$ cat src/rtl/trace_pkg.sv
// Shared types for the trace request issuer: opcodes, FSM states, default entry layout.
// Latency: n/a (types and constants only).
// Backpressure: n/a.
package trace_pkg;

  localparam int TIME_W_DEF = 32;
  localparam int ADDR_W_DEF = 33;
  localparam int ERR_MAX    = 255;

  typedef enum logic [1:0] {
    OP_READ    = 2'd0,
    OP_WRITE   = 2'd1,
    OP_IFETCH  = 2'd2,
    OP_ILLEGAL = 2'd3
  } trace_op_e;

  typedef enum logic [1:0] {
    ST_IDLE,
    ST_WAIT,
    ST_ISSUE,
    ST_DONE
  } issuer_state_e;

  // Default-width entry; the issuer builds its own entry type from its parameters.
  typedef struct packed {
    logic [TIME_W_DEF-1:0] issue_time;
    trace_op_e             op;
    logic [ADDR_W_DEF-1:0] addr;
  } trace_entry_t;

endpackage

$ cat src/rtl/trace_request_issuer_if.sv
// Loader push port and downstream request port of the trace request issuer.
// Latency: n/a (wiring only).
// Backpressure: ld_ready gates the loader, req_ready gates the issuer.
interface trace_request_issuer_if #(
  parameter int TIME_W = 32,
  parameter int ADDR_W = 33
);

  logic              ld_valid;
  logic              ld_ready;
  logic [TIME_W-1:0] ld_time;
  logic [1:0]        ld_op;
  logic [ADDR_W-1:0] ld_addr;
  logic              ld_last;

  logic              req_valid;
  logic              req_ready;
  logic [TIME_W-1:0] req_time;
  logic [1:0]        req_op;
  logic [ADDR_W-1:0] req_addr;

  // Environment side: the loader pushing entries and the request consumer.
  modport master (
    output ld_valid, ld_time, ld_op, ld_addr, ld_last, req_ready,
    input  ld_ready, req_valid, req_time, req_op, req_addr
  );

  // Issuer side.
  modport slave (
    input  ld_valid, ld_time, ld_op, ld_addr, ld_last, req_ready,
    output ld_ready, req_valid, req_time, req_op, req_addr
  );

endinterface

$ cat src/rtl/trace_fifo.sv
// Generic DEPTH-entry FIFO of trace entries with registered full/empty flags.
// Latency: a pushed entry is visible at dout the cycle after the push edge.
// Backpressure: push ignored while full, pop ignored while empty.
module trace_fifo
  import trace_pkg::*;
#(
  parameter int  DEPTH   = 16,
  parameter type entry_t = trace_entry_t
) (
  input  logic                   clk,
  input  logic                   rst_n,
  input  logic                   push,
  input  logic                   pop,
  input  entry_t                 din,
  output entry_t                 dout,
  output logic                   full,
  output logic                   empty,
  output logic [$clog2(DEPTH):0] occupancy
);

  localparam int AW = $clog2(DEPTH);

  entry_t        mem [DEPTH];
  logic [AW:0]   wr_ptr, rd_ptr;
  logic [AW:0]   wr_nxt, rd_nxt;
  logic          do_push, do_pop;

  assign do_push = push & ~full;
  assign do_pop  = pop & ~empty;

  // Next pointers; the extra MSB distinguishes full from empty.
  always_comb begin
    wr_nxt = wr_ptr + {{AW{1'b0}}, do_push};
    rd_nxt = rd_ptr + {{AW{1'b0}}, do_pop};
  end

  // Storage write; contents need no reset because empty masks them.
  always_ff @(posedge clk) begin
    if (do_push) mem[wr_ptr[AW-1:0]] <= din;
  end

  // Pointers and registered flags derived from the next-state pointers.
  always_ff @(posedge clk or negedge rst_n) begin
    if (!rst_n) begin
      wr_ptr <= '0;
      rd_ptr <= '0;
      full   <= 1'b0;
      empty  <= 1'b1;
    end else begin
      wr_ptr <= wr_nxt;
      rd_ptr <= rd_nxt;
      empty  <= (wr_nxt == rd_nxt);
      full   <= (wr_nxt[AW-1:0] == rd_nxt[AW-1:0]) && (wr_nxt[AW] != rd_nxt[AW]);
    end
  end

  assign dout      = mem[rd_ptr[AW-1:0]];
  assign occupancy = wr_ptr - rd_ptr;

endmodule

$ cat src/rtl/trace_request_issuer.sv
// Buffers timed trace entries and issues each one once the CPU cycle counter reaches its time.
// Latency: an already-due entry pushed at edge k is presented after edge k+1; at most 1 issue per 2 cycles.
// Backpressure: ld_ready = !full; a presented request is held until req_ready.
module trace_request_issuer
  import trace_pkg::*;
#(
  parameter int DEPTH   = 16,
  parameter int TIME_W  = TIME_W_DEF,
  parameter int ADDR_W  = ADDR_W_DEF,
  parameter bit SKIP_EN = 1'b1
) (
  input  logic                   clk,
  input  logic                   rst_n,
  input  logic                   en,
  input  logic                   idle_in,
  trace_request_issuer_if.slave  bus,
  output logic [TIME_W-1:0]      cycle_cnt,
  output logic [$clog2(DEPTH):0] occupancy,
  output logic [7:0]             err_cnt,
  output logic                   done
);

  typedef struct packed {
    logic [TIME_W-1:0] issue_time;
    trace_op_e         op;
    logic [ADDR_W-1:0] addr;
  } entry_t;

  issuer_state_e     state_q, state_d;
  entry_t            ld_entry, head, req_q;
  logic              fifo_full, fifo_empty;
  logic              push, drop, wr, pop, due, skip, last_seen;
  logic [TIME_W-1:0] last_time;
  logic [TIME_W:0]   cnt_inc;

  assign ld_entry = '{issue_time: bus.ld_time, op: trace_op_e'(bus.ld_op), addr: bus.ld_addr};

  // Out-of-order or illegal entries are consumed but never stored.
  assign push = bus.ld_valid & bus.ld_ready;
  assign drop = (trace_op_e'(bus.ld_op) == OP_ILLEGAL) || (bus.ld_time < last_time);
  assign wr   = push & ~drop;

  assign cnt_inc = {1'b0, cycle_cnt} + {{TIME_W{1'b0}}, 1'b1};
  assign due     = (head.issue_time <= cycle_cnt);
  // Jump straight to the head's time when downstream is idle and nothing is due soon.
  assign skip    = SKIP_EN && en && idle_in && (state_q == ST_WAIT) && !fifo_empty &&
                   ({1'b0, head.issue_time} > cnt_inc);

  trace_fifo #(
    .DEPTH   (DEPTH),
    .entry_t (entry_t)
  ) u_fifo (
    .clk       (clk),
    .rst_n     (rst_n),
    .push      (wr),
    .pop       (pop),
    .din       (ld_entry),
    .dout      (head),
    .full      (fifo_full),
    .empty     (fifo_empty),
    .occupancy (occupancy)
  );

  // Issue FSM next state; pop moves the head into the output register.
  always_comb begin
    state_d = state_q;
    pop     = 1'b0;
    unique case (state_q)
      ST_IDLE: begin
        if (!fifo_empty || wr)    state_d = ST_WAIT;
        else if (last_seen)       state_d = ST_DONE;
      end
      ST_WAIT: begin
        if (fifo_empty)           state_d = ST_IDLE;
        else if (en && due) begin
          pop     = 1'b1;
          state_d = ST_ISSUE;
        end
      end
      ST_ISSUE: begin
        if (bus.req_ready) begin
          if (!fifo_empty || wr)  state_d = ST_WAIT;
          else if (last_seen)     state_d = ST_DONE;
          else                    state_d = ST_IDLE;
        end
      end
      ST_DONE:                    state_d = ST_DONE;
      default:                    state_d = ST_IDLE;
    endcase
  end

  // FSM state register.
  always_ff @(posedge clk or negedge rst_n) begin
    if (!rst_n) state_q <= ST_IDLE;
    else        state_q <= state_d;
  end

  // Held request fields; stable for the whole ISSUE state.
  always_ff @(posedge clk or negedge rst_n) begin
    if (!rst_n)   req_q <= '0;
    else if (pop) req_q <= head;
  end

  // CPU cycle counter: frozen by en, saturates at all-ones, may fast-forward.
  always_ff @(posedge clk or negedge rst_n) begin
    if (!rst_n) begin
      cycle_cnt <= '0;
    end else if (en) begin
      if (skip)              cycle_cnt <= head.issue_time;
      else if (!(&cycle_cnt)) cycle_cnt <= cnt_inc[TIME_W-1:0];
    end
  end

  // Push-side bookkeeping: ordering watermark, saturating drop count, end-of-trace flag.
  always_ff @(posedge clk or negedge rst_n) begin
    if (!rst_n) begin
      last_time <= '0;
      err_cnt   <= '0;
      last_seen <= 1'b0;
    end else begin
      if (wr) last_time <= bus.ld_time;
      if (push && drop && (err_cnt != 8'(ERR_MAX))) err_cnt <= err_cnt + 8'd1;
      if (push && bus.ld_last) last_seen <= 1'b1;
    end
  end

  assign bus.ld_ready  = ~fifo_full;
  assign bus.req_valid = (state_q == ST_ISSUE);
  assign bus.req_time  = req_q.issue_time;
  assign bus.req_op    = req_q.op;
  assign bus.req_addr  = req_q.addr;
  assign done          = (state_q == ST_DONE);

endmodule

$ cat src/flat_wrapper.sv
// flat-port wrapper written by rule: the top's interface ports become plain ports
module trace_request_issuer_flat import trace_pkg::*;
#(
  parameter int DEPTH   = 16,
  parameter int TIME_W  = TIME_W_DEF,
  parameter int ADDR_W  = ADDR_W_DEF,
  parameter bit SKIP_EN = 1'b1
)
  (clk, rst_n, en, idle_in, cycle_cnt, occupancy, err_cnt, done, bus_ld_valid, bus_ld_time, bus_ld_op, bus_ld_addr, bus_ld_last, bus_req_ready, bus_ld_ready, bus_req_valid, bus_req_time, bus_req_op, bus_req_addr);
  trace_request_issuer_if #(.TIME_W(TIME_W), .ADDR_W(ADDR_W)) bus_i ();
  input  logic clk;
  input  logic rst_n;
  input  logic en;
  input  logic idle_in;
  output logic [TIME_W-1:0] cycle_cnt;
  output logic [$clog2(DEPTH):0] occupancy;
  output logic [7:0] err_cnt;
  output logic done;
  input wire logic [$bits(bus_i.ld_valid)-1:0] bus_ld_valid;
  input wire logic [$bits(bus_i.ld_time)-1:0] bus_ld_time;
  input wire logic [$bits(bus_i.ld_op)-1:0] bus_ld_op;
  input wire logic [$bits(bus_i.ld_addr)-1:0] bus_ld_addr;
  input wire logic [$bits(bus_i.ld_last)-1:0] bus_ld_last;
  input wire logic [$bits(bus_i.req_ready)-1:0] bus_req_ready;
  output wire logic [$bits(bus_i.ld_ready)-1:0] bus_ld_ready;
  output wire logic [$bits(bus_i.req_valid)-1:0] bus_req_valid;
  output wire logic [$bits(bus_i.req_time)-1:0] bus_req_time;
  output wire logic [$bits(bus_i.req_op)-1:0] bus_req_op;
  output wire logic [$bits(bus_i.req_addr)-1:0] bus_req_addr;
  assign bus_i.ld_valid = bus_ld_valid;
  assign bus_i.ld_time = bus_ld_time;
  assign bus_i.ld_op = bus_ld_op;
  assign bus_i.ld_addr = bus_ld_addr;
  assign bus_i.ld_last = bus_ld_last;
  assign bus_i.req_ready = bus_req_ready;
  assign bus_ld_ready = bus_i.ld_ready;
  assign bus_req_valid = bus_i.req_valid;
  assign bus_req_time = bus_i.req_time;
  assign bus_req_op = bus_i.req_op;
  assign bus_req_addr = bus_i.req_addr;
  trace_request_issuer #(.DEPTH(DEPTH), .TIME_W(TIME_W), .ADDR_W(ADDR_W), .SKIP_EN(SKIP_EN)) u_core (.clk(clk), .rst_n(rst_n), .en(en), .idle_in(idle_in), .bus(bus_i), .cycle_cnt(cycle_cnt), .occupancy(occupancy), .err_cnt(err_cnt), .done(done));
endmodule
$ cat config.mk
export PLATFORM = asap7
export DESIGN_NAME = trace_request_issuer_flat
export DESIGN_NICKNAME = d
export VERILOG_FILES = /design/src/rtl/trace_pkg.sv /design/src/rtl/trace_request_issuer_if.sv /design/src/rtl/trace_fifo.sv /design/src/rtl/trace_request_issuer.sv /design/src/flat_wrapper.sv
export SDC_FILE = /design/constraint.sdc
export NUM_CORES = 1
export LEC_CHECK = 0
export ABC_AREA = 1
export BUFFER_PORTS_ARGS = -buffer_cell BUFx2_ASAP7_75t_R
export CAP_MARGIN = 0
export CORE_UTILIZATION = 40
export CORNER = BC
export DETAILED_ROUTE_END_ITERATION = 10
export PLACE_DENSITY = 0.67
export SETUP_SLACK_MARGIN = 40.0
export SKIP_CTS_REPAIR_TIMING = 1
export SYNTH_ARGS = -nofsm -noshare
export SYNTH_HDL_FRONTEND = slang
export SYNTH_SLANG_ARGS = --single-unit
$ cat constraint.sdc
# times in ps, capacitances in fF
create_clock -name clk -period 360 [get_ports clk]
set_input_delay 18 -clock clk [delete_from_list [all_inputs] [get_ports clk]]
set_output_delay 18 -clock clk [all_outputs]
set_load 0.5 [all_outputs]
$ cat asap7_excerpts/config.mk
# From asap7/config.mk (excerpt)
# A value set with ?= is a default, which the design's own settings replace.
export DONT_USE_CELLS          = *x1p*_ASAP7* *xp*_ASAP7*
export DONT_USE_CELLS          += SDF* ICG*
export IO_PLACER_H             ?= M4
export IO_PLACER_V             ?= M5
export MIN_ROUTING_LAYER       ?= M2
export MIN_CLK_ROUTING_LAYER   ?= M4
export MAX_ROUTING_LAYER       ?= M7
$ cat asap7_excerpts/tech.lef
# From asap7/lef/asap7_tech_1x_201209.lef (excerpt)
LAYER M1
  TYPE ROUTING ;
  DIRECTION VERTICAL ;
  PITCH 0.036 ;
  WIDTH 0.018 ;
END M1
LAYER M2
  TYPE ROUTING ;
  DIRECTION HORIZONTAL ;
  WIDTH 0.018 ;
  PITCH 0.045 0.036 ;
END M2
LAYER M3
  TYPE ROUTING ;
  DIRECTION VERTICAL ;
  PITCH 0.036 ;
  WIDTH 0.018 ;
END M3
LAYER M4
  TYPE ROUTING ;
  DIRECTION HORIZONTAL ;
  PITCH 0.048 ;
  WIDTH 0.024 ;
END M4
LAYER M5
  TYPE ROUTING ;
  DIRECTION VERTICAL ;
  PITCH 0.048 ;
  WIDTH 0.024 ;
END M5
LAYER M6
  TYPE ROUTING ;
  DIRECTION HORIZONTAL ;
  PITCH 0.064 ;
  WIDTH 0.032 ;
END M6
LAYER M7
  TYPE ROUTING ;
  DIRECTION VERTICAL ;
  PITCH 0.064 ;
  WIDTH 0.032 ;
  TYPE ROUTING ;
  DIRECTION VERTICAL ;
END M7
# From asap7/lef/asap7sc7p5t_28_R_1x_220121a.lef (excerpt)
SITE asap7sc7p5t
  CLASS CORE ;
  SIZE 0.054 BY 0.270 ;
END asap7sc7p5t
$ cat asap7_excerpts/setRC.tcl
# From asap7/setRC.tcl (excerpt)
# Resistance in kohm and capacitance in fF, per um of wire. Final timing uses extracted values instead.
set_layer_rc -layer M2 -resistance 4.62311E-02 -capacitance 1.84542E-01
set_layer_rc -layer M3 -resistance 3.63251E-02 -capacitance 1.53955E-01
set_layer_rc -layer M4 -resistance 2.03083E-02 -capacitance 1.89434E-01
set_layer_rc -layer M5 -resistance 1.93005E-02 -capacitance 1.71593E-01
set_layer_rc -layer M6 -resistance 1.18619E-02 -capacitance 1.76146E-01
set_layer_rc -layer M7 -resistance 1.25311E-02 -capacitance 1.47030E-01
set_wire_rc -signal -resistance 3.23151E-02 -capacitance 1.73323E-01
set_wire_rc -clock -resistance 5.13971E-02 -capacitance 1.44549E-01
$ cat asap7_excerpts/cells.lib
/* Excerpt of the cell library that the flow read, with its values unchanged. It holds, for a
   selection of cell families, the type with the most instances after synthesis of the first run. It
   also covers part of the worst setup path after layout of the first run. Some of that path's arcs
   have their delay table, in full. Further tables are examples, with their first few index points
   only. All files have the units and conditions of the first. Everything else is left out. */
/* asap7/lib/NLDM/asap7sc7p5t_AO_RVT_FF_nldm_211120.lib.gz */
library (asap7sc7p5t_AO_RVT_FF_nldm_211120) {
  delay_model : table_lookup;
  capacitive_load_unit (1,ff);
  leakage_power_unit : "1pW";
  time_unit : "1ps";
  voltage_unit : "1V";
  nom_temperature : 0;
  nom_voltage : 0.77;
  operating_conditions (PVT_0P77V_0C) {
    process : 1;
    temperature : 0;
    voltage : 0.77;
  }
  lu_table_template (delay_template_7x7_x1) {
    variable_1 : input_net_transition;
    variable_2 : total_output_net_capacitance;
  }
  cell (AO21x1_ASAP7_75t_R) {
    area : 0.08748;
    leakage_power () {
      value : 82.0151;
    }
    pin (Y) {
      direction : output;
      function : "(A1 * A2) + (B)";
      max_capacitance : 46.08;
    }
    pin (A1) {
      direction : input;
      capacitance : 0.620008;
      rise_capacitance : 0.620008;
      fall_capacitance : 0.611597;
    }
    pin (A2) {
      direction : input;
      capacitance : 0.634173;
      rise_capacitance : 0.634173;
      fall_capacitance : 0.634001;
    }
    pin (B) {
      direction : input;
      capacitance : 0.634463;
      rise_capacitance : 0.626818;
      fall_capacitance : 0.634463;
    }
  }
  cell (AOI21x1_ASAP7_75t_R) {
    area : 0.11664;
    pin (Y) {
      direction : output;
      function : "(!A1 * !B) + (!A2 * !B)";
      max_capacitance : 23.04;
      timing () {
        related_pin : "A1";
        timing_sense : negative_unate;
        timing_type : combinational;
        cell_rise (delay_template_7x7_x1) {
          index_1 ("5, 10, 20, 40, 80, 160, 320");
          index_2 ("0.36, 0.72, 1.44, 2.88, 5.76, 11.52, 23.04");
          values ( \
            "5.96814, 7.00437, 8.97875, 12.7661, 20.1556, 34.7842, 63.9627", \
            "6.90835, 8.06032, 10.0689, 13.8955, 21.3279, 36.0135, 65.1987", \
            "8.19471, 9.52115, 11.8893, 16.1288, 23.6446, 38.3999, 67.5834", \
            "10.0914, 11.7436, 14.5985, 19.5889, 28.0893, 42.9824, 72.2318", \
            "12.8026, 14.9031, 18.5292, 24.7752, 35.0048, 51.9836, 82.2085", \
            "16.9301, 19.694, 24.4606, 32.3027, 45.0723, 65.3918, 100.019", \
            "23.0616, 26.7893, 33.0203, 43.1364, 59.5542, 85.3671, 126.967" \
          );
        }
      }
    }
    pin (A1) {
      direction : input;
      capacitance : 1.23979;
      rise_capacitance : 1.22328;
      fall_capacitance : 1.23979;
    }
    pin (A2) {
      direction : input;
      capacitance : 1.08977;
      rise_capacitance : 1.08884;
      fall_capacitance : 1.08977;
    }
    pin (B) {
      direction : input;
      capacitance : 1.24162;
      rise_capacitance : 1.24162;
      fall_capacitance : 1.23913;
    }
  }
}
/* asap7/lib/NLDM/asap7sc7p5t_SIMPLE_RVT_FF_nldm_211120.lib.gz */
library (asap7sc7p5t_SIMPLE_RVT_FF_nldm_250407) {
  lu_table_template (delay_template_7x7) {
    variable_1 : input_net_transition;
    variable_2 : total_output_net_capacitance;
  }
  power_lut_template (power_template_7x7) {
    variable_1 : input_transition_time;
    variable_2 : total_output_net_capacitance;
  }
  cell (NAND2x1_ASAP7_75t_R) {
    area : 0.08748;
    cell_leakage_power : 73.0228;
    leakage_power () {
      value : 73.0228;
    }
    pin (Y) {
      direction : output;
      function : "(!A) + (!B)";
      max_capacitance : 46.08;
      timing () {
        related_pin : "B";
        timing_sense : negative_unate;
        timing_type : combinational;
        cell_fall (delay_template_7x7) {
          index_1 ("5, 10, 20, 40, 80, 160, 320");
          index_2 ("0.72, 1.44, 2.88, 5.76, 11.52, 23.04, 46.08");
          values ( \
            "5.07962, 6.60964, 9.56679, 15.401, 26.994, 50.1675, 96.4414", \
            "6.2146, 8.04685, 11.0664, 16.9149, 28.5445, 51.6913, 98.0291", \
            "7.52647, 9.95867, 13.8238, 19.9753, 31.6101, 54.7895, 101.113", \
            "9.01385, 12.2779, 17.3905, 25.3686, 37.7962, 60.9974, 107.375", \
            "10.4924, 14.7092, 21.5665, 32.2384, 48.427, 73.4517, 119.847", \
            "11.2839, 16.9624, 26.0131, 40.2937, 61.8858, 94.5008, 144.766", \
            "10.0819, 17.6799, 29.8127, 48.5209, 77.6413, 121.129, 186.739" \
          );
        }
      }
      internal_power () {
        related_pin : "B";
        rise_power (power_template_7x7) {
          index_1 ("5, 10");
          index_2 ("0.72, 1.44, 2.88");
          values ( \
            "0.258992, 0.283162, 0.305277", \
            "0.236216, 0.257186, 0.281577" \
          );
        }
      }
    }
    pin (A) {
      direction : input;
      capacitance : 1.07898;
      rise_capacitance : 1.07898;
      fall_capacitance : 1.04531;
    }
    pin (B) {
      direction : input;
      capacitance : 1.08055;
      rise_capacitance : 1.07894;
      fall_capacitance : 1.08055;
    }
  }
}
/* asap7/lib/NLDM/asap7sc7p5t_SEQ_RVT_FF_nldm_220123.lib */
library (asap7sc7p5t_SEQ_RVT_FF_nldm_220123) {
  power_lut_template (passive_power_template_7x1) {
    variable_1 : input_transition_time;
  }
  cell (DFFHQNx1_ASAP7_75t_R) {
    area : 0.2916;
    leakage_power () {
      value : 150.698;
    }
    pin (QN) {
      direction : output;
      function : "IQN";
      max_capacitance : 46.08;
    }
    pin (CLK) {
      direction : input;
      capacitance : 0.52201;
      rise_capacitance : 0.517449;
      fall_capacitance : 0.52201;
      internal_power () {
        when : "(!D * !QN)";
        fall_power (passive_power_template_7x1) {
          index_1 ("5, 10, 20");
          values ( \
            "0.729938, 0.724046, 0.718802" \
          );
        }
      }
    }
    pin (D) {
      direction : input;
      capacitance : 0.62135;
      rise_capacitance : 0.62135;
      fall_capacitance : 0.619256;
    }
    ff (IQN,IQNN) {
      clocked_on : "CLK";
      next_state : "!D";
    }
  }
}
; ---- Word-level counts from Yosys, hierarchy flattened
; Memories as Yosys holds them, arrays and structs flattened.
; Index checks and enable logic that the tools add are counted.
; Widths: inputs -> output; s select.
[totals]
wordCells = 71
output_inout_bits = 115
mem_count = 1
latchBits = 0
ram_bits = 1072
mem_bits_ro = 0
regBits = 154
input_bits = 74
[op_classes]
n_shift = 0
bitwise_logic = 7
n_mul = 0
n_mux = 15
div_mod_pow = 0
n_eq_ne = 12
add_sub_neg = 5
magnitude_cmp = 3
n_reduce_logical = 16
[mem_list]
columns = name, words, word_bits, read_ports, rd_ports_with_merged_regs, wr, line_no
row1 = u_core.u_fifo.mem, 16, 67, 1, 0, 1, trace_fifo.sv:23  ; entry_t mem [DEPTH];
[ops]
columns = op, count
row1 = $mux 32, 2
row2 = $add 32x1->33 const B, 1
row3 = $gt 32x33->1, 1
row4 = $le 32x32->1, 1
row5 = $lt 32x32->1, 1
row6 = $reduce_and 32->1, 1
row7 = $mux 2, 7
row8 = $add 5x1->5, 2
row9 = $logic_and 1x1->1, 9
row10 = $add 8x1->8 const B, 1
row11 = $ne 8x8->1 const B, 1
row12 = $pmux 2 s4, 1
row13 = $eq 2x2->1 const B, 3
row14 = $eq 5x5->1, 1
row15 = $mux 1, 5
row16 = $sub 5x5->5, 1
row17 = $and 1x1->1, 4
row18 = $eq 4x4->1, 1
row19 = $ne 3x1->1 const B, 1
row20 = $ne 3x3->1 const B, 1
row21 = $not 1->1, 3
row22 = $reduce_and 3->1, 1
row23 = $eq 2x1->1 const B, 1
row24 = $logic_not 2->1, 1
row25 = 6 further kinds, 7

; ---- Longest topological paths before layout
; Gate-level depths: netlist of the first run.
; An unclocked memory read counts as a cell.
[logic_depth]
word_depth = 10
depth_mapped = 26
ltp_nobuf = 24

; ---- Cells and area by module
; From an unflattened synthesis of the first run, not the netlist that was laid out.
[hier_totals]
cells_unflattened = 6613
area_unflattened_um2 = 862.436
[modules_own_cells]
columns = module, cells_each, n_inst, area_each_um2, seq_area_each_um2
row1 = trace_fifo, 5390, 1, 705.672, 317.144
row2 = trace_request_issuer, 1223, 1, 156.764, 53.829

; ---- Worst setup path after synthesis of the first run
; OpenSTA, ideal clock, no wires.
[synth_path]
kind = reg-to-reg
startpoint = reg u_core.cycle_cnt[3]
endpoint = reg u_core.cycle_cnt[8]
slack_ps = -36.9
synth_period_minus_slack_ps = 396.9
arrival_time_ps = 381.8
stages_incl_launch_ff = 20
t_required_ps = 344.9
n_path_buf = 2
setup_time_ps = 15.1
path_cell_list = DFFASRHQNx1 > INVx2 > AND3x2 > NAND2x2 > NOR2x2 > NAND3x2 > NOR3x2 > NAND3x2 > NOR2x2 > BUFx6f > NAND3x1 > NOR2x1 > XOR2x2 > NOR2x1 > NAND3x1 > NOR3x1 > AOI21x1 > BUFx6f > NAND2x1 > AOI21x1
[synth_via]
elab_chain_cells = 5
word_cells_on_any_way = 8
classes_between = add/sub (1) / order compare (1) / eq/ne (1) / mux (2) / reduce/logical (3)
[synth_rtl]
columns = item, line_no
row1 = from (decl), trace_request_issuer.sv:17  ; output logic [TIME_W-1:0] cycle_cnt,
row2 = from (signal assigned), trace_request_issuer.sv:109  ; if (skip) cycle_cnt <= head.issue_time;
row3 = from (signal assigned), trace_request_issuer.sv:110  ; else if (!(&cycle_cnt)) cycle_cnt <= cnt_inc[TIME_W-1:0];
row4 = $add 32x1->33, trace_request_issuer.sv:43  ; assign cnt_inc = {1'b0, cycle_cnt} + {{TIME_W{1'b0}}, 1'b1};
row5 = $gt 32x33->1, trace_request_issuer.sv:47  ; ({1'b0, head.issue_time} > cnt_inc);
row6 = $logic_and 1x1->1, trace_request_issuer.sv:46  ; assign skip = SKIP_EN && en && idle_in && (state_q == ST_WAIT) && !fifo_empty &&
row7 = $ne 2x1->1 (no source line), -
row8 = $reduce_and 2->1 (no source line), -
; Parallel ways exist; a longest one is shown, timed or not. The select of a mux whose other input is x is not followed.
; A chain may end at the register's enable or synchronous reset.

; ---- Worst setup path in the final report of the first run
[layout_path]
startpoint = reg u_core.u_fifo.rd_ptr[0]
endpoint = reg u_core.u_fifo.empty
[layout_via]
elab_chain_cells = 9
[layout_rtl]
columns = item, line_no
row1 = from (decl), trace_fifo.sv:24  ; logic [AW:0] wr_ptr, rd_ptr;
row2 = from (signal assigned), trace_fifo.sv:51  ; rd_ptr <= rd_nxt;
row3 = $mem_v2 16x67, -
row4 = $le 32x32->1, trace_request_issuer.sv:44  ; assign due = (head.issue_time <= cycle_cnt);
row5 = $logic_and 1x1->1, trace_request_issuer.sv:75  ; else if (en && due) begin
row6 = $mux 1, trace_request_issuer.sv:75
row7 = $mux 1, trace_request_issuer.sv:74  ; if (fifo_empty) state_d = ST_IDLE;
row8 = $mux 1, trace_request_issuer.sv:68  ; unique case (state_q)
row9 = $and 1x1->1, trace_fifo.sv:29  ; assign do_pop = pop & ~empty;
row10 = $add 5x1->5 *, trace_fifo.sv:34  ; rd_nxt = rd_ptr + {{AW{1'b0}}, do_pop};
row11 = $eq 5x5->1 *, trace_fifo.sv:52  ; empty <= (wr_nxt == rd_nxt);
row12 = to (signal assigned), trace_fifo.sv:52
row13 = to (decl), trace_fifo.sv:17  ; output logic empty,
; Every way passes the cells marked *; elsewhere a longest branch is shown, timed or not.

; ---- The excerpt's cells in the synthesized netlist of the first run
[synth_cell_usage]
columns = cell_type, count, area_um2
row1 = NAND2x1, 1175, 102.789
row2 = AO21x1, 1140, 99.727
row3 = DFFHQNx1, 1072, 312.595
row4 = AOI21x1, 381, 44.440
row5 = types not in the excerpt (42), 3346, 350.489
row6 = all cells, 7114, 910.040

; ---- Worst setup path after layout of the first run, arc by arc
; Extracted parasitics: loads include the wires, and delays are computed at the effective capacitance, not at the whole load.
[layout_path_start]
kind = reg-to-reg
launch_clock_arrival_ps = 75.8
[layout_arcs]
columns = cell_type, arc, edges, input_wire_delay_ps, in_slew_ps, fanout, output_load_fF, cell_delay_ps, t_out_ps
row1 = DFFASRHQNx1, CLK -> QN, rise -> fall, 0.0, 16.2, 2, 2.09, 46.5, 122.3
row2 = BUFx6f, A -> Y, fall -> fall, 0.1, 23.1, 9, 23.22, 22.4, 144.8
row3 = BUFx10, A -> Y, fall -> fall, 7.2, 34.1, 31, 33.90, 29.2, 181.3
row4 = AO21x1, A1 -> Y, fall -> fall, 10.9, 42.8, 1, 0.70, 23.2, 215.4
row5 = AO21x1, B -> Y, fall -> fall, 0.1, 7.9, 1, 1.06, 16.7, 232.1
row6 = NAND2x1, A -> Y, fall -> rise, 0.0, 9.0, 1, 1.19, 10.3, 242.5
row7 = NAND2x1, B -> Y, rise -> fall, 0.1, 12.4, 1, 2.21, 10.2, 252.7
row8 = NAND2x2, A -> Y, fall -> rise, 0.2, 14.1, 3, 7.21, 16.9, 269.8
row9 = BUFx3, A -> Y, rise -> rise, 4.9, 32.5, 5, 5.95, 22.6, 297.3
row10 = NAND2x1, B -> Y, rise -> fall, 0.2, 16.0, 1, 1.20, 8.4, 305.9
row11 = NOR2x1, B -> Y, fall -> rise, 0.1, 11.2, 1, 1.34, 9.4, 315.4
row12 = NOR2x1, B -> Y, rise -> fall, 0.1, 12.5, 1, 1.26, 9.1, 324.6
row13 = OAI21x1, A2 -> Y, fall -> rise, 0.1, 10.8, 2, 2.19, 12.8, 337.5
row14 = INVx1, A -> Y, rise -> fall, 0.1, 19.6, 1, 1.33, 9.6, 347.1
row15 = AOI21x1, A1 -> Y, fall -> rise, 0.1, 11.6, 1, 1.34, 10.0, 357.3
row16 = NOR2x1, B -> Y, rise -> fall, 0.2, 16.4, 2, 2.70, 13.8, 371.2
row17 = AOI21x1, A2 -> Y, fall -> rise, 0.5, 18.8, 2, 2.41, 15.1, 386.8
row18 = BUFx6f, A -> Y, rise -> rise, 0.3, 20.6, 2, 6.66, 16.5, 403.7
row19 = NOR3x2, B -> Y, rise -> fall, 2.8, 13.9, 3, 5.79, 16.4, 422.8
row20 = NAND3x2, A -> Y, fall -> rise, 0.7, 33.5, 4, 6.25, 22.8, 446.3
row21 = NOR2x2, B -> Y, rise -> fall, 0.9, 31.9, 3, 4.31, 15.7, 462.9
row22 = NAND2x2, B -> Y, fall -> rise, 0.3, 40.9, 3, 3.26, 17.9, 481.1
row23 = AOI21x1, A2 -> Y, rise -> fall, 0.5, 22.3, 1, 1.21, 9.7, 491.2
row24 = NOR2x1, B -> Y, fall -> rise, 0.1, 17.5, 1, 1.16, 10.2, 501.5
row25 = NOR2x1, A -> Y, rise -> fall, 0.1, 13.0, 1, 0.70, 9.1, 510.7
[layout_path_end]
arrival_time_ps = 510.7
t_required_ps = 426.3
slack_ps = -84.5

==> results.sh, run 1 <==
export IMPL_insertion_delay_ps=77
export IMPL_start_util_pct=40.2
export IMPL_crit_fanout=31
export IMPL_status="finished with violations"
export IMPL_syn_cell_area_um2=910
export IMPL_vias_per_cell=7.76
export IMPL_finalClockSkew_ps=10.2
export IMPL_hold_path_class="input pin to register"
export IMPL_drcViolationCount=0
export IMPL_synthDistinctLibCells=46
export IMPL_placement_io_buffers=188
export IMPL_grt_max_degree=159
export IMPL_clkSinkCount=1226
export IMPL_place_gp_congestion=0.590
export IMPL_final_util_pct=45.7
export IMPL_nets=7973
export IMPL_wl_um=22800
export IMPL_yosys_warnings=1
export IMPL_synth_yosys_seq_area_share_pct=40.8
export IMPL_combPwrFrac_pct=49.2
export IMPL_cts_tree="built"
export IMPL_critPathLaunchType="register"
export IMPL_crit_path_start="u_core.u_fifo.rd_ptr[0]"
export IMPL_dr_pass1_iters=6
export IMPL_final_common_cell="NAND2x1"
export IMPL_place_hpwl_um=15900
export IMPL_die_w_um=49.7
export IMPL_setup_ws_ps=-84.5
export IMPL_max_slew_margin_pct=-4.27
export IMPL_htreeDepth=3
export IMPL_numCtsBuffers=66
export IMPL_p_int_w=0.0130
export IMPL_num_vias=65069
export IMPL_synth_seq_cells=1226
export IMPL_grt_ovfl_total=0
export IMPL_multi_input_area_um2=475
export IMPL_fp_row_count=176
export IMPL_swShare_pct=37.0
export IMPL_violations="slew limit, setup timing"
export IMPL_critPathRequiredTime_ps=426
export IMPL_hold_viol=0
export IMPL_wire_per_inst_um=2.72
export IMPL_io_pins=189
export IMPL_setup_viol=644
export IMPL_dieArea_um2=2470
export IMPL_timing_final_crit_share_pct=123
export IMPL_die_h_um=49.7
export IMPL_antenna_cells=0
export IMPL_m4WireLength_um=2110
export IMPL_path_class="register to register"
export IMPL_total_power_w=0.0206
export IMPL_fillers=10807
export IMPL_slew_violations=30
export IMPL_m3_length_um=11200
export IMPL_min_from="bus_ld_time[6]"
export IMPL_ir_drop_mv=8.99
export IMPL_cts_root_buf="BUFx16f"
export IMPL_regArea_um2=371
export IMPL_fmax_mhz=2250
export IMPL_worstPathArrival_ps=511
export IMPL_powerDensity_nw_per_um2=19900
export IMPL_fin_crit_ps=444
export IMPL_core_um2=2260
export IMPL_p_switching_w=0.00761
export IMPL_seqPwrFrac_pct=27.5
export IMPL_max_slew_worst_pin_slew_ps=334
export IMPL_grt_pass1_vias=56685
export IMPL_rsz0062_at_grt="true"
export IMPL_clkPwrFrac_pct=23.4
export IMPL_syn_avg_cell_area_um2=0.128
export IMPL_synth_cells=7114
export IMPL_final_cell_mix="NAND2x1 (1146), AO21x1 (1139), DFFHQNx1 (1072)"
export IMPL_power_leakage_nw=733
export IMPL_clk_path_buf_depth=3
export IMPL_area_growth_pct=13.7
export IMPL_drive_above_1_share_pct=31.3
export IMPL_grt_pass1_wl_um=33400
export IMPL_cap_viol_max_count=0
export IMPL_drt_m2_wl_um=9050
export IMPL_drt_initial_drc_count=1175
export IMPL_clkTransAtPathRegs_ps=16
export IMPL_r2r_start="u_core.u_fifo.rd_ptr[0]"
export IMPL_grtUsageTotal_pct=10.6
export IMPL_endpoint_kind="register"
export IMPL_ant_nets=0
## worst paths after layout
path	endpoint	depth (start not counted)	slack (ps)
max in group asynchronous	u_core.bus.req_addr[5]	5	294
setup reg to reg	u_core.u_fifo.empty	24	-84
setup / recovery	u_core.u_fifo.empty	24	-84
hold reg to reg	u_core.u_fifo.mem[7][40]	1	35
hold / removal	u_core.last_time[6]	5	5
min in group asynchronous	u_core.u_fifo.empty	4	6
## layer usage
| layer | GRT usage (%) | share of wire, % | vias to the layer above |
|---|---|---|---|
| M7 | 0 | 0 | - |
| M6 | 0 | 0.026 | 0 |
| M5 | 1.50 | 1.9 | 4 |
| M4 | 2.01 | 9.2 | 246 |
| M3 | 21.8 | 49 | 3382 |
| M2 | 26.3 | 40 | 36812 |
| M1 | - | - | 24625 |
## sequential cells by signal, indices dropped and copies added (netlist names)
signal	cells
u_core.u_fifo.wr_ptr	5
u_core.bus.req_time	32
u_core.last_seen	1
u_core.err_cnt	8
u_core.bus.req_addr	33
u_core.u_fifo.full	1
u_core.state_q	2
u_core.cycle_cnt	32
u_core.u_fifo.mem	1072
u_core.last_time	32
u_core.u_fifo.rd_ptr	5
u_core.bus.req_op	2
u_core.u_fifo.empty	1
## critical path: stages (launching register included)
cell and delay (ps):
DFFASRHQNx1 46, BUFx6f 22, BUFx10 29, AO21x1 23, AO21x1 17, NAND2x1 10, NAND2x1 10, NAND2x2 17
BUFx3 23, NAND2x1 8, NOR2x1 9, NOR2x1 9, OAI21x1 13, INVx1 10, AOI21x1 10, NOR2x1 14
AOI21x1 15, BUFx6f 17, NOR3x2 16, NAND3x2 23, NOR2x2 16, NAND2x2 18, AOI21x1 10, NOR2x1 10
NOR2x1 9
## synthesized netlist by cell type (all sizes together)
library cell / n / area (um^2)
AOI211: 1 / 0.175
INV: 460 / 20.4
NOR3: 22 / 3.79
OA22: 3 / 0.437
BUF: 582 / 47.8
AND2: 116 / 10.1
AO221: 1 / 0.146
AOI221: 1 / 0.204
MAJ: 4 / 0.525
NAND2: 1190 / 105
NOR2: 650 / 57.6
OA21: 881 / 89.9
NAND3: 43 / 7.55
AND3: 49 / 4.30
AO21: 1140 / 99.7
XOR2: 90 / 14.4
DFFASRHQN: 154 / 58.4
DFFHQN: 1072 / 313
AOI22: 4 / 0.583
OR5: 1 / 0.117
TIEHI: 1 / 0.0437
AO22: 2 / 0.262
XNOR2: 11 / 1.76
AOI21: 381 / 44.4
AND4: 1 / 0.102
OR4: 7 / 0.714
FA: 3 / 0.612
OR2: 2 / 0.175
AO32: 37 / 4.32
OA211: 2 / 0.233
OR3: 1 / 0.0875
OAI21: 202 / 23.6
## final cells by class
class	instances	area share [%]
clock inverter	14	0.145
clock buffer	104	3.40
tap	441	1.24
sequential	1226	35.9
inverter	460	2.00
timing repair buffer	1141	10.8
timing repair inverter	2	0.0183
tie	154	0.651
multi-input combinational	4845	45.9
## per-stage QoR
stage | hold slack, ps | setup TNS [ps] | area, um^2 | std cells | worst slack, ps
final | 5.02 | -9608 | 1030 | 8387 | -84.5
after floorplan | -7.79 | -1102 | 924 | 7267 | -33.8
after global placement | 32.1 | -16221 | 981 | 8068 | -68.1
after detailed placement | 32.8 | -16734 | 981 | 8068 | -68.8
after global routing | 0.194 | -28129 | 1030 | 8387 | -91.8
after CTS | -56.8 | -21377 | 1020 | 8186 | -78.7
## power by group through the flow
stage / clock, W / sequential, W / combinational, W
final: 0.00481 / 0.00566 / 0.0101
after global routing: 0.00497 / 0.00566 / 0.0105
after CTS: 0.00483 / 0.00567 / 0.00994
after detailed placement: 0 / 0.00583 / 0.00992
after global placement: 0 / 0.00583 / 0.00987
after floorplan: 0 / 0.00580 / 0.00777
## cells by family after synthesis
logic type,synth area share [%]
xor+xnor,1.78
compound gates,29.0
buf+inv,7.49
flops,40.8
other cells,0.00481
simple gates,20.8
fa+ha+maj,0.125
No activity file was read; power rests on OpenSTA's default activity.
==> run 2, diff against run 1 <==
==> constraint.sdc (replaced) <==
# times in ps, capacitances in fF
create_clock -name clk -period 393 [get_ports clk]
set_input_delay 19.65 -clock clk [delete_from_list [all_inputs] [get_ports clk]]
set_output_delay 19.65 -clock clk [all_outputs]
set_load 0.5 [all_outputs]
==> results.sh, run 2 (synthesis gave the netlist of run 1 again) <==
export IMPL_status="finished with violations"
export IMPL_violations="setup timing"
export IMPL_htreeDepth=2
export IMPL_area_growth_pct=13.7
export IMPL_grtUsageTotal_pct=10.5
export IMPL_wl_um=22800
export IMPL_crit_fanout=18
export IMPL_place_gp_congestion=0.581
export IMPL_m3_length_um=11100
export IMPL_io_pins=189
export IMPL_start_util_pct=40.2
export IMPL_dieArea_um2=2470
export IMPL_clkPwrFrac_pct=22.5
export IMPL_largest_register_ffs=1072
export IMPL_ant_nets=0
export IMPL_final_common_cell="NAND2x1"
export IMPL_wire_per_inst_um=2.72
export IMPL_total_power_w=0.0189
export IMPL_p_int_w=0.0119
export IMPL_setup_tns_ps=-4209
export IMPL_rsz0062_at_grt="true"
export IMPL_grt_ovfl_total=0
export IMPL_cap_viol_max_count=0
export IMPL_grt_pass1_wl_um=32900
export IMPL_hold_path_class="input pin to register"
export IMPL_path_class="register to register"
export IMPL_max_slew_worst_pin_slew_ps=276
export IMPL_drt_initial_drc_count=1069
export IMPL_slew_violations=0
export IMPL_m4WireLength_um=2320
export IMPL_setup_ws_ps=-47.1
export IMPL_dr_pass1_iters=5
export IMPL_num_vias=65239
export IMPL_swShare_pct=37.2
export IMPL_ir_drop_mv=8.16
export IMPL_cts_root_buf="BUFx16f"
export IMPL_numCtsBuffers=60
export IMPL_critPathRequiredTime_ps=452
export IMPL_timing_final_crit_share_pct=112
export IMPL_clkSinkCount=1226
export IMPL_placement_io_buffers=188
export IMPL_drive_above_1_share_pct=31.1
export IMPL_antenna_cells=0
export IMPL_final_util_pct=45.7
export IMPL_endpoint_kind="register"
export IMPL_core_um2=2260
export IMPL_cts_tree="built"
export IMPL_dp_slack_ps=-36.3
export IMPL_grt_max_degree=157
export IMPL_final_cell_mix="NAND2x1 (1141), AO21x1 (1139), DFFHQNx1 (1072)"
export IMPL_insertion_delay_ps=82
export IMPL_setup_viol=108
export IMPL_stdcell_count=8363
export IMPL_power_leakage_nw=733
export IMPL_critPathLaunchType="register"
export IMPL_p_switching_w=0.00702
export IMPL_drcViolationCount=0
export IMPL_finalClockSkew_ps=11.8
export IMPL_clk_path_buf_depth=3
export IMPL_vias_per_cell=7.80
export IMPL_dp_cells=7974
export IMPL_drt_m2_wl_um=9010
export IMPL_combPwrFrac_pct=50.0
export IMPL_fin_crit_ps=440
export IMPL_max_slew_margin_pct=13.7
export IMPL_hold_viol=0
export IMPL_nets=7949
export IMPL_fp_row_count=176
export IMPL_die_w_um=49.7
export IMPL_powerDensity_nw_per_um2=18300
export IMPL_fillers=10776
export IMPL_clkTransAtPathRegs_ps=21
export IMPL_place_hpwl_um=15700
export IMPL_grt_pass1_vias=55792
export IMPL_die_h_um=49.7
export IMPL_fmax_mhz=2270
export IMPL_seqPwrFrac_pct=27.5
export IMPL_worstPathArrival_ps=499
-- run 2: per-stage QoR --
step	hold WS (ps)	instance area (um^2)
2_1_floorplan	-6.14	918
3_3_place_gp	34.0	970
3_5_place_dp	34.3	970
4_1_cts	-64.1	1000
5_1_grt	-0.0258	1030
6_report	1.47	1030
-- run 2: worst max-delay path: stages (launching register included) --
cell and delay [ps]:
DFFASRHQNx1 51, BUFx6f 24, BUFx12f 17, BUFx3 21
BUFx12f 16, NAND2x1 15, AOI21x1 10, NAND2x1 14
INVx1 9, NOR2x1 13, NOR2x1 20, XOR2x2 27
NAND2x2 12, NOR2x1 11, NAND2x1 10, NOR2x1 10
NAND3x1 12, NOR3x1 11, NAND2x1 12, NOR3x1 13
AOI21x1 12, BUFx6f 19, BUFx6f 17, AOI21x1 10
AOI21x1 10
-- run 2: layout make-up --
class	count	area [um^2]	area share, %
tie cells	154	6.74	0.651
clock buffers	95	32.8	3.17
repair buffers	1124	114	11.0
flip-flops and latches	1226	371	35.8
repair inverters	1	0.102	0.00986
well taps	441	12.9	1.24
clock inverters	17	1.78	0.172
inverters	460	20.7	2.00
multi-input cells	4845	475	45.9
-- run 2: worst paths after layout --
check / slack (ps) / end / cells past startpoint / from
worst max-delay path: -47 / u_core.cycle_cnt[16] / 24 / u_core.u_fifo.rd_ptr[0]
worst min-delay path: 1 / u_core.last_time[22] / 5 / bus_ld_time[22]
worst max register to register: -47 / u_core.cycle_cnt[16] / 24 / u_core.u_fifo.rd_ptr[0]
min in group asynchronous: 5 / u_core.cycle_cnt[27] / 4 / rst_n
max in group asynchronous: 296 / u_core.u_fifo.full / 5 / rst_n
worst min register to register: 35 / u_core.u_fifo.mem[7][43] / 1 / u_core.u_fifo.mem[7][43]
-- run 2: layer usage --
layer,share of wire [%],global-route usage (%)
M2,40,26.5
M3,49,21.4
M4,10,1.89
M5,1.4,1.04
M6,0.0088,0
M7,0.0044,0
-- run 2: power by group through the flow --
| stage | clock [W] | combinational [W] | sequential [W] |
|---|---|---|---|
| floorplan | 0 | 0.00698 | 0.00529 |
| global placement | 0 | 0.00884 | 0.00534 |
| detailed placement | 0 | 0.00887 | 0.00534 |
| CTS | 0.00427 | 0.00889 | 0.00518 |
| global route | 0.00440 | 0.00981 | 0.00519 |
| finish | 0.00425 | 0.00945 | 0.00519 |
==> run 3, diff against run 2 <==
--- a/config.mk
+++ b/config.mk
@@ -8,10 +8,11 @@
 export ABC_AREA = 1
 export BUFFER_PORTS_ARGS = -buffer_cell BUFx2_ASAP7_75t_R
 export CAP_MARGIN = 0
+export CORE_MARGIN = 1
 export CORE_UTILIZATION = 40
 export CORNER = BC
 export DETAILED_ROUTE_END_ITERATION = 10
-export PLACE_DENSITY = 0.67
+export PLACE_DENSITY = 0.65
 export SETUP_SLACK_MARGIN = 40.0
 export SKIP_CTS_REPAIR_TIMING = 1
 export SYNTH_ARGS = -nofsm -noshare
==> constraint.sdc (replaced) <==
# times in ps, capacitances in fF
create_clock -name clk -period 510 [get_ports clk]
set_input_delay 25.5 -clock clk [delete_from_list [all_inputs] [get_ports clk]]
set_output_delay 25.5 -clock clk [all_outputs]
set_load 0.5 [all_outputs]
==> results.sh, run 3 (synthesis gave the netlist of run 1 again) <==
export IMPL_status="finished with violations"
export IMPL_violations="slew limit"
export IMPL_io_pins=189
export IMPL_placement_io_buffers=188
export IMPL_grt_pass1_wl_um=32700
export IMPL_finalInstanceArea_um2=986
export IMPL_powerDensity_nw_per_um2=14000
export IMPL_largest_register_ffs=1072
export IMPL_drcViolationCount=0
export IMPL_m3_length_um=11400
export IMPL_dieArea_um2=2470
export IMPL_path_class="register to register"
export IMPL_place_gp_congestion=0.571
export IMPL_cts_tree="built"
export IMPL_die_w_um=49.7
export IMPL_clkSinkCount=1226
export IMPL_final_common_cell="NAND2x1"
export IMPL_nets=7548
export IMPL_endpoint_kind="register"
export IMPL_grt_ovfl_total=0
export IMPL_area_growth_pct=8.36
export IMPL_fillers=10773
export IMPL_clk_path_buf_depth=3
export IMPL_fin_crit_ps=489
export IMPL_setup_tns_ps=0
export IMPL_core_um2=2260
export IMPL_max_slew_margin_pct=-29.2
export IMPL_power_leakage_nw=666
export IMPL_drive_above_1_share_pct=27.0
export IMPL_hold_viol=0
export IMPL_fmax_mhz=2050
export IMPL_numCtsBuffers=61
export IMPL_post_dp_cell_area_um2=925
export IMPL_clkTransAtPathRegs_ps=18
export IMPL_rsz0062_at_grt="true"
export IMPL_slew_violations=179
export IMPL_finalClockSkew_ps=15.6
export IMPL_wire_per_inst_um=2.89
export IMPL_place_hpwl_um=14400
export IMPL_max_slew_worst_pin_slew_ps=413
export IMPL_drt_initial_drc_count=1032
export IMPL_timing_final_crit_share_pct=95.9
export IMPL_final_cell_mix="NAND2x1 (1152), AO21x1 (1140), DFFHQNx1 (1072)"
export IMPL_insertion_delay_ps=85
export IMPL_cts_root_buf="BUFx16f"
export IMPL_drt_m2_wl_um=9200
export IMPL_die_h_um=49.7
export IMPL_ant_nets=0
export IMPL_hold_path_class="input pin to register"
export IMPL_htreeDepth=2
export IMPL_critPathRequiredTime_ps=570
export IMPL_fp_row_count=176
export IMPL_antenna_cells=0
export IMPL_wl_um=23000
export IMPL_critPathLaunchType="register"
export IMPL_worstPathArrival_ps=549
export IMPL_grtUsageTotal_pct=10.4
export IMPL_ir_drop_mv=6.18
export IMPL_grt_max_degree=146
export IMPL_setup_viol=0
export IMPL_start_util_pct=40.2
export IMPL_num_vias=63861
export IMPL_m4WireLength_um=2060
export IMPL_crit_fanout=12
export IMPL_grt_pass1_vias=54099
export IMPL_dr_pass1_iters=4
export IMPL_cap_viol_max_count=0
export IMPL_vias_per_cell=8.02
## run 3: cell types whose count changed in the layout (fill, tap and decap cells not counted), moves of 4 or more
| cell | change |
|---|---|
| BUFx24 | +6 |
| NAND2x2 | -11 |
| BUFx12f | -33 |
| BUFx2 | +27 |
| NOR2x1 | +16 |
| BUFx6f | -153 |
| BUFx4f | -12 |
| BUFx3 | -240 |
| BUFx16f | +4 |
| NAND2x1 | +11 |
| NOR2x2 | -16 |
| INVx2 | -5 |
## run 3: report_power, final
| group | switching (W) | internal [W] |
|---|---|---|
| combinational | 0.00372 | 0.00276 |
| sequential | 0.000167 | 0.00384 |
| clock | 0.00135 | 0.00197 |
| total | 0.00524 | 0.00856 |
## run 3: layout make-up
cell class	instances	area (um^2)	area share (%)
timing repair inverter	1	0.0875	0.00887
inverter	460	20.7	2.10
tap	441	12.9	1.30
timing repair buffer	722	66.2	6.72
multi-input combinational	4845	473	48.0
sequential	1226	371	37.6
clock inverter	18	2.36	0.240
clock buffer	96	33.3	3.38
tie	154	6.74	0.683
## run 3: critical path, stage by stage, from the launching register on
cell	delay, ps
DFFASRHQNx1	74
INVx8	22
BUFx6f	24
AO21x1	15
NOR2x1	8
INVx1	8
NAND2x1	8
NAND2x1	13
NAND2x1	21
NAND2x1	15
NAND2x1	19
NAND2x2	16
NOR2x2	16
NAND2x2	16
INVx2	8
NAND2x1	12
NOR2x2	12
INVx2	9
OAI21x1	20
NAND3x2	29
BUFx3	19
NAND2x1	7
AOI21x1	11
OAI21x1	10
NOR2x1	10
NAND2x1	11
NOR2x1	8
## run 3: worst paths after layout
path | startpoint | endpoint | slack [ps] | cells past startpoint
worst max-delay path | u_core.u_fifo.rd_ptr[1] | u_core.u_fifo.full | 21 | 26
worst min-delay path | bus_ld_time[1] | u_core.u_fifo.mem[15][36] | 2 | 5
worst max register to register | u_core.u_fifo.rd_ptr[1] | u_core.u_fifo.full | 21 | 26
worst min register to register | u_core.u_fifo.mem[7][40] | u_core.u_fifo.mem[7][40] | 35 | 1
max in group asynchronous | rst_n | u_core.u_fifo.empty | 424 | 3
min in group asynchronous | rst_n | u_core.cycle_cnt[6] | 6 | 3
## run 3: routing by layer
| layer | up-vias | GRT usage [%] |
|---|---|---|
| M1 | 23778 | - |
| M2 | 36386 | 25.8 |
| M3 | 3453 | 21.8 |
| M4 | 242 | 1.85 |
| M5 | 2 | 1.15 |
| M6 | 0 | 0 |
| M7 | - | 0 |
## run 3: stage by stage
stage	power [W]	std cells	utilization, %	setup slack, ps	hold slack, ps
global route	0.0142	7963	43.6	12.6	-0.132
finish	0.0138	7963	43.6	21.2	2.36
CTS	0.0136	7674	42.5	1.93	-57.1
floorplan	0.00943	7267	-	113	-0.292
global placement	0.0103	7560	40.9	8.97	34.3
detailed placement	0.0103	7560	40.9	3.94	34.7
